$ cat src/rtl/uart_rx_fifo.sv
// Receive buffer behind the Uart8 receiver: rising-edge byte capture, FWFT FIFO,
// overflow flag and saturating error counter. Optional macro RX_FIFO_ERR_TAG_EN stores a per-byte error tag.
module uart_rx_fifo #(
  parameter int DEPTH = 16,
  localparam int AW = $clog2(DEPTH)
) (
  input  logic          clk,
  input  logic          rstN,
  input  logic          rxDone,
  input  logic          rxErr,
  input  logic [7:0]    rxOut,
  output logic [7:0]    outData,
  output logic          outValid,
  input  logic          outReady,
  output logic          outErr,
  output logic [AW:0]   count,
  output logic          full,
  output logic          overflow,
  input  logic          clrOvf,
  output logic [7:0]    errCount
);

`ifdef RX_FIFO_ERR_TAG_EN
  localparam int MW = 9;
`else
  localparam int MW = 8;
`endif

  logic [MW-1:0] mem [DEPTH];
  logic [AW-1:0] wr_ptr;
  logic [AW-1:0] rd_ptr;
  logic          done_q;
  logic          cap;
  logic          err_inc;
  logic          wr_req;
  logic          wr;
  logic          pop;
  logic          ovf_set;
  logic [MW-1:0] wr_data;

  // Handshake: the head byte is presented whenever outValid is high and is
  // consumed on every rising edge where outValid && outReady; outData and
  // outErr hold steady until that edge.
  assign cap     = rxDone && !done_q;
  assign err_inc = cap && rxErr;

`ifdef RX_FIFO_ERR_TAG_EN
  assign wr_req  = cap;
  assign wr_data = {rxErr, rxOut};
  assign outErr  = mem[rd_ptr][8];
`else
  assign wr_req  = cap && !rxErr;
  assign wr_data = rxOut;
  assign outErr  = 1'b0;
`endif

  assign outValid = (count != '0);
  // count never exceeds DEPTH, so its top bit alone marks the full state
  assign full     = count[AW];
  assign pop      = outValid && outReady;
  assign wr       = wr_req && (!full || pop);
  assign ovf_set  = wr_req && full && !pop;
  assign outData  = mem[rd_ptr][7:0];

  always_ff @(posedge clk) begin
    if (wr) mem[wr_ptr] <= wr_data;
  end

  always_ff @(posedge clk or negedge rstN) begin
    if (!rstN) begin
      // rxDone already high at release counts as seen, so it cannot capture
      done_q   <= 1'b1;
      wr_ptr   <= '0;
      rd_ptr   <= '0;
      count    <= '0;
      overflow <= 1'b0;
      errCount <= 8'd0;
    end else begin
      done_q <= rxDone;
      if (wr)  wr_ptr <= wr_ptr + 1'b1;
      if (pop) rd_ptr <= rd_ptr + 1'b1;
      case ({wr, pop})
        2'b10:   count <= count + 1'b1;
        2'b01:   count <= count - 1'b1;
        default: count <= count;
      endcase
      if (ovf_set)     overflow <= 1'b1;
      else if (clrOvf) overflow <= 1'b0;
      if (clrOvf)                            errCount <= err_inc ? 8'd1 : 8'd0;
      else if (err_inc && errCount != 8'hFF) errCount <= errCount + 8'd1;
    end
  end

endmodule

$ cat config.mk
export PLATFORM = asap7
export DESIGN_NAME = uart_rx_fifo
export DESIGN_NICKNAME = d
export VERILOG_FILES = /design/src/rtl/uart_rx_fifo.sv
export SDC_FILE = /design/constraint.sdc
export NUM_CORES = 1
export LEC_CHECK = 0
export BUFFER_PORTS_ARGS = -buffer_cell BUFx4_ASAP7_75t_R
export CAP_MARGIN = 30
export CORE_MARGIN = 1
export CORE_UTILIZATION = 35
export CORNER = TC
export DETAILED_ROUTE_END_ITERATION = 10
export HOLD_SLACK_MARGIN = 10.0
export PLACE_DENSITY_LB_ADDON = 0.25
export RECOVER_POWER = 100
export SYNTH_ARGS = -nofsm -noshare
export SYNTH_HDL_FRONTEND = slang
export SYNTH_SLANG_ARGS = --single-unit
$ cat constraint.sdc
# times in ps, capacitances in fF
create_clock -name clk -period 490 [get_ports clk]
set_clock_uncertainty 10 [all_clocks]
set_input_delay 122.5 -clock clk [delete_from_list [all_inputs] [get_ports clk]]
set_output_delay 122.5 -clock clk [all_outputs]
set_load 5 [all_outputs]
* Yosys cells after proc, flatten, opt, wreduce, memory -nomap -nowiden *
Memories as Yosys holds them, arrays and structs flattened.
Index checks and enable logic that the tools add are counted.
W data, S select, Z words.

storage, ports and cells
  flip-flop bits (word level) = 23
  memory bits (writable) = 128
  input bits = 14
  output and inout bits = 25
  memories kept = 1

memories
  memory  depth  width  rd ports  clocked after Yosys merged registers in  wr ports  line  source
  mem     16     8      1         0                                        1         29    logic [MW-1:0] mem [DEPTH];

cells by class
  add/subtract/negate cells = 5
  eq/ne operators = 3
  multiplexer cells = 8
  reduce and logical (&&, ||, !) cells = 17

operators with widths
  cell                   number
  $mux W8                2
  $pmux W5 S2            1
  $add A4 B1 Y4 const B  2
  $add A8 B1 Y8 const B  1
  $logic_and A1 B1 Y1    8
  $ne A8 B8 Y1 const B   1
  $reduce_bool A2 Y1     3
  $add A5 B1 Y5 const B  1
  $mux W1                5
  $reduce_bool A5 Y1     1
  $sub A5 B1 Y5 const B  1
  $logic_not A1 Y1       4
  $eq A2 B1 Y1 const B   1
  $eq A2 B2 Y1 const B   1
  $logic_or A1 B1 Y1     1

* Logic depth before layout (Yosys ltp) *
  depth in word-level cells = 6
  mapped depth = 10

* Worst setup path before layout *
No wires, ideal clock.

  path type = reg-to-output
  start = reg rd_ptr[0]
  end = out outData[6]
  data arrival time = 259.3 ps
  data required time = 357.5 ps
  slack = 98.2 ps
  stages on the path, launching flop included = 8
  buffers on the path = 2
  cells stage by stage = DFFASRHQNx1 BUFx2 BUFx2 AND2x2 AO21x1 AO22x1 OR3x1 NAND2x1

on the way
  word-level cells in the longest chain between the ends = 1

RTL lines
  element                 line  source
  from (decl)             31    logic [AW-1:0] rd_ptr;
  from (signal assigned)  81    if (pop) rd_ptr <= rd_ptr + 1'b1;
  $mem_v2 Z16 W8          n/a
  to (decl)               12    output logic [7:0] outData,

Every way passes these cells.

* Worst setup path after layout *
  start = reg rd_ptr[1]
  end = out outData[1]

Same word-level chain as after synthesis.

==> impl_metrics.env <==
export IMPL_timing_critical_path_arrival_ps=350
export IMPL_timing_final_setup_violations=0
export IMPL_rsz0062_at_grt="yes"
export IMPL_n_antenna_cell=0
export IMPL_clk_transition_reported_paths_ps=17
export IMPL_cts_buffer_depth=2
export IMPL_final_max_slew_viol_count=0
export IMPL_tritoncts="built"
export IMPL_worst_pin_slew_ps=169.6
export IMPL_vdd_ir_drop_worst_uv=4346
export IMPL_core_um2=299.5
export IMPL_power_share_clock=0.201
export IMPL_yosys_most_used_dff="DFFHQNx1_ASAP7_75t_R"
export IMPL_yosys_register_bits=151
export IMPL_syn2layout_area_growth_pct=12.05
export IMPL_postLayoutSetupSlackWorst_ps=7.384
export IMPL_yosysWarnings=1
export IMPL_hold_worst_slack_ps=38.27
export IMPL_detail_route_vias_per_cell=6.957
export IMPL_combPwrFrac=0.426
export IMPL_fin_crit_sh=0.9849
export IMPL_worstSetupPathType="reg2out"
export IMPL_routed_wire_length_per_instance_um=2.165
export IMPL_placed_cell_count=942
export IMPL_vias_in_the_first_global_route=6216
export IMPL_post_layout_nonfiller_instances=993
export IMPL_power_density_mw_per_mm2=15340
export IMPL_chipWidth_um=19.38
export IMPL_ios=39
export IMPL_dp_hpwl_um=1351
export IMPL_seqPwrFrac=0.373
export IMPL_synth_area_leader_cell="DFFHQNx1_ASAP7_75t_R"
export IMPL_cell_area_after_synthesis_um2=105.7
export IMPL_grt_pass1_wl_um=3236
export IMPL_insertion_delay_ps=85
export IMPL_track_usage=0.06764
export IMPL_detail_route_iter0_violations=137
export IMPL_gp_congestion=0.5434
export IMPL_routed_wl_um=2150
export IMPL_p_int_mw=1.211
export IMPL_maxCapViolations=0
export IMPL_setup_worst_path_end="outData[1]"
export IMPL_leakagePower_nw=107.1
export IMPL_timing_hold_violations_final=0
export IMPL_synthesis_instances=801
export IMPL_drt_first_pass_iters=4
export IMPL_htreeDepth=4
export IMPL_async_flop_share=0.1523
export IMPL_clock_root_buffer_master="BUFx4_ASAP7_75t_R"
export IMPL_synth_most_common_cell="NAND2x1_ASAP7_75t_R"
export IMPL_syn_avg_cell_area_um2=0.1320
export IMPL_initial_utilization=0.3530
export IMPL_slew_limit_headroom=0.4701
export IMPL_period_needed_ps=482.6
export IMPL_io_buffers=37
export IMPL_rrSetupSlack_ps=92
export IMPL_place_worst_setup_slack_ps=66.45
export IMPL_crit_reg2reg_capture="count[3]$_DFFE_PN0P_"
export IMPL_synth_area_leaders="DFFHQNx1_ASAP7_75t_R (35%), NAND2x1_ASAP7_75t_R (12%), OA21x2_ASAP7_75t_R (9.2%)"
export IMPL_grt_overflow=0
export IMPL_timing_hold_worst_class="in2reg"
export IMPL_sequential_fraction_of_the_synthesis_area=0.4354
export IMPL_tritoncts_num_buffers=17
export IMPL_floorplan_die_area_um2=375.7
export IMPL_synth_cell_types=35
export IMPL_worstSetupStartpoint="rd_ptr[1]$_DFFE_PN0P_"
export IMPL_die_y_um=19.38
export IMPL_startpoint_class="flop"
export IMPL_routed_via_count=6908
export IMPL_critical_path_reg2reg_startpoint="count[2]$_DFFE_PN0P_"
export IMPL_max_clock_freq_mhz=2072
export IMPL_outcome="finished clean"
export IMPL_worstSetupEndpointType="primary output"
export IMPL_synth_commonest_cells="NAND2x1_ASAP7_75t_R (141), DFFHQNx1_ASAP7_75t_R (128), OA21x2_ASAP7_75t_R (95)"
export IMPL_crit_required_ps=358
export IMPL_p_sw_frac=0.3337
export IMPL_pin_count_of_the_biggest_net_entering_global_routing=55
export IMPL_fraction_of_final_layout_cells_with_drive_strength_greater_than_1=0.3422
export IMPL_tritoncts_num_sinks=151
export IMPL_post_route_drc_count=0
export IMPL_crit_fanout=13
export IMPL_worst_r2r_cell_count=10
export IMPL_final_nets=868
export IMPL_num_rows=64
export IMPL_route_antenna_remaining_nets=0
export IMPL_proportion_of_netlist_area_held_by_the_largest_area_contributor=0.3530
export IMPL_switching_power_mw=0.6067
export IMPL_hold_buffers=0
[metal layers]
metal | vias up | wire length, µm | global-route usage | part of all wire
M7 | - | 0 | 0 | 0
M6 | 0 | 0 | 0 | 0
M5 | 0 | 27 | 0.01455 | 0.013
M4 | 28 | 136 | 0.01875 | 0.063
M3 | 268 | 1008 | 0.1297 | 0.47
M2 | 3881 | 978 | 0.1669 | 0.45
M1 | 2731 | - | - | -
[worst max-delay path, cell delays in order (launching register included)]
cell	delay, ps
DFFASRHQNx1_ASAP7_75t_R	60
BUFx6f_ASAP7_75t_R	23
BUFx4_ASAP7_75t_R	41
NAND2x1_ASAP7_75t_R	11
OA211x2_ASAP7_75t_R	35
OA211x2_ASAP7_75t_R	31
AO221x1_ASAP7_75t_R	38
BUFx6f_ASAP7_75t_R	24
[through the flow]
stage	total power [mW]	area [µm²]	setup TNS (ps)	util
after floorplan	1.268	106.7	0	-
after global placement	1.385	109.9	0	0.3670
after detailed placement	1.387	109.9	0	0.3670
after CTS	1.777	116.9	-5.413	0.3902
after global routing	1.876	118.5	-38.65	0.3956
final	1.818	118.5	0	0.3956
[what timing repair did]
item | CTS | global route
setup buffers | 5 | 7
cloned | 1 | 6
pin swaps | 0 | 2
resized for setup | 17 | 19
setup endpoints to repair | 8 | 8
[kinds of logic after synthesis]
group,share of synthesized area
xor+xnor,0.01365
compound gates,0.2232
fa+ha+maj,0.003860
flops,0.4354
simple gates,0.2432
buf+inv,0.07983
other cells,0.0008272
[cell usage in the layout (no fill, tap or decap), drive strengths merged, types with 2 or more instances in the layout]
cell type	instances
NAND2	141
DFFHQN	128
OA21	95
BUF	90
INV	75
AO21	63
NOR2	44
OA211	41
AND2	35
DFFASRHQN	23
TIEHI	23
OR4	19
OR3	16
OR2	14
AO22	12
AOI21	9
XNOR2	9
AND3	7
OAI21	5
OR5	4
AND4	2
AO221	2
FA	2
[registers in the layout, summed over array words and instances, names as in the netlist]
register / flops
rd_ptr: 4
errCount: 8
count: 5
wr_ptr: 4
overflow: 1
mem: 128
done_q: 1
[final cells by class]
class / instances / area (µm²)
clock buffer: 22 / 4.593
multi-input combinational: 524 / 51.10
clock inverter: 10 / 1.181
tie: 24 / 1.050
inverter: 66 / 2.989
timing repair buffer: 68 / 7.800
tap: 128 / 3.732
fill: 1454 / 181.0
sequential: 151 / 46.04
[worst min-delay path by stage]
stage	start	endpoint	slack, ps	cells past startpoint
CTS	rstN	count[1]$_DFFE_PN0P_	32	1
global placement	mem[13][6]$_DFFE_PP_	mem[13][6]$_DFFE_PP_	42	1
floorplan	mem[13][0]$_DFFE_PP_	mem[13][0]$_DFFE_PP_	40	1
finish	rxDone	done_q$_DFF_PN1_	38	1
global route	rxDone	done_q$_DFF_PN1_	31	1
detailed placement	mem[13][6]$_DFFE_PP_	mem[13][6]$_DFFE_PP_	43	1
[power by group through the flow]
stage	clock network, mW	logic [mW]	registers (mW)
6_report	0.365	0.775	0.679
5_1_grt	0.379	0.811	0.686
4_1_cts	0.368	0.727	0.681
3_5_place_dp	0	0.691	0.696
3_3_place_gp	0	0.688	0.698
2_1_floorplan	0	0.586	0.682
Note: power is estimated with default switching activity, not from simulation.
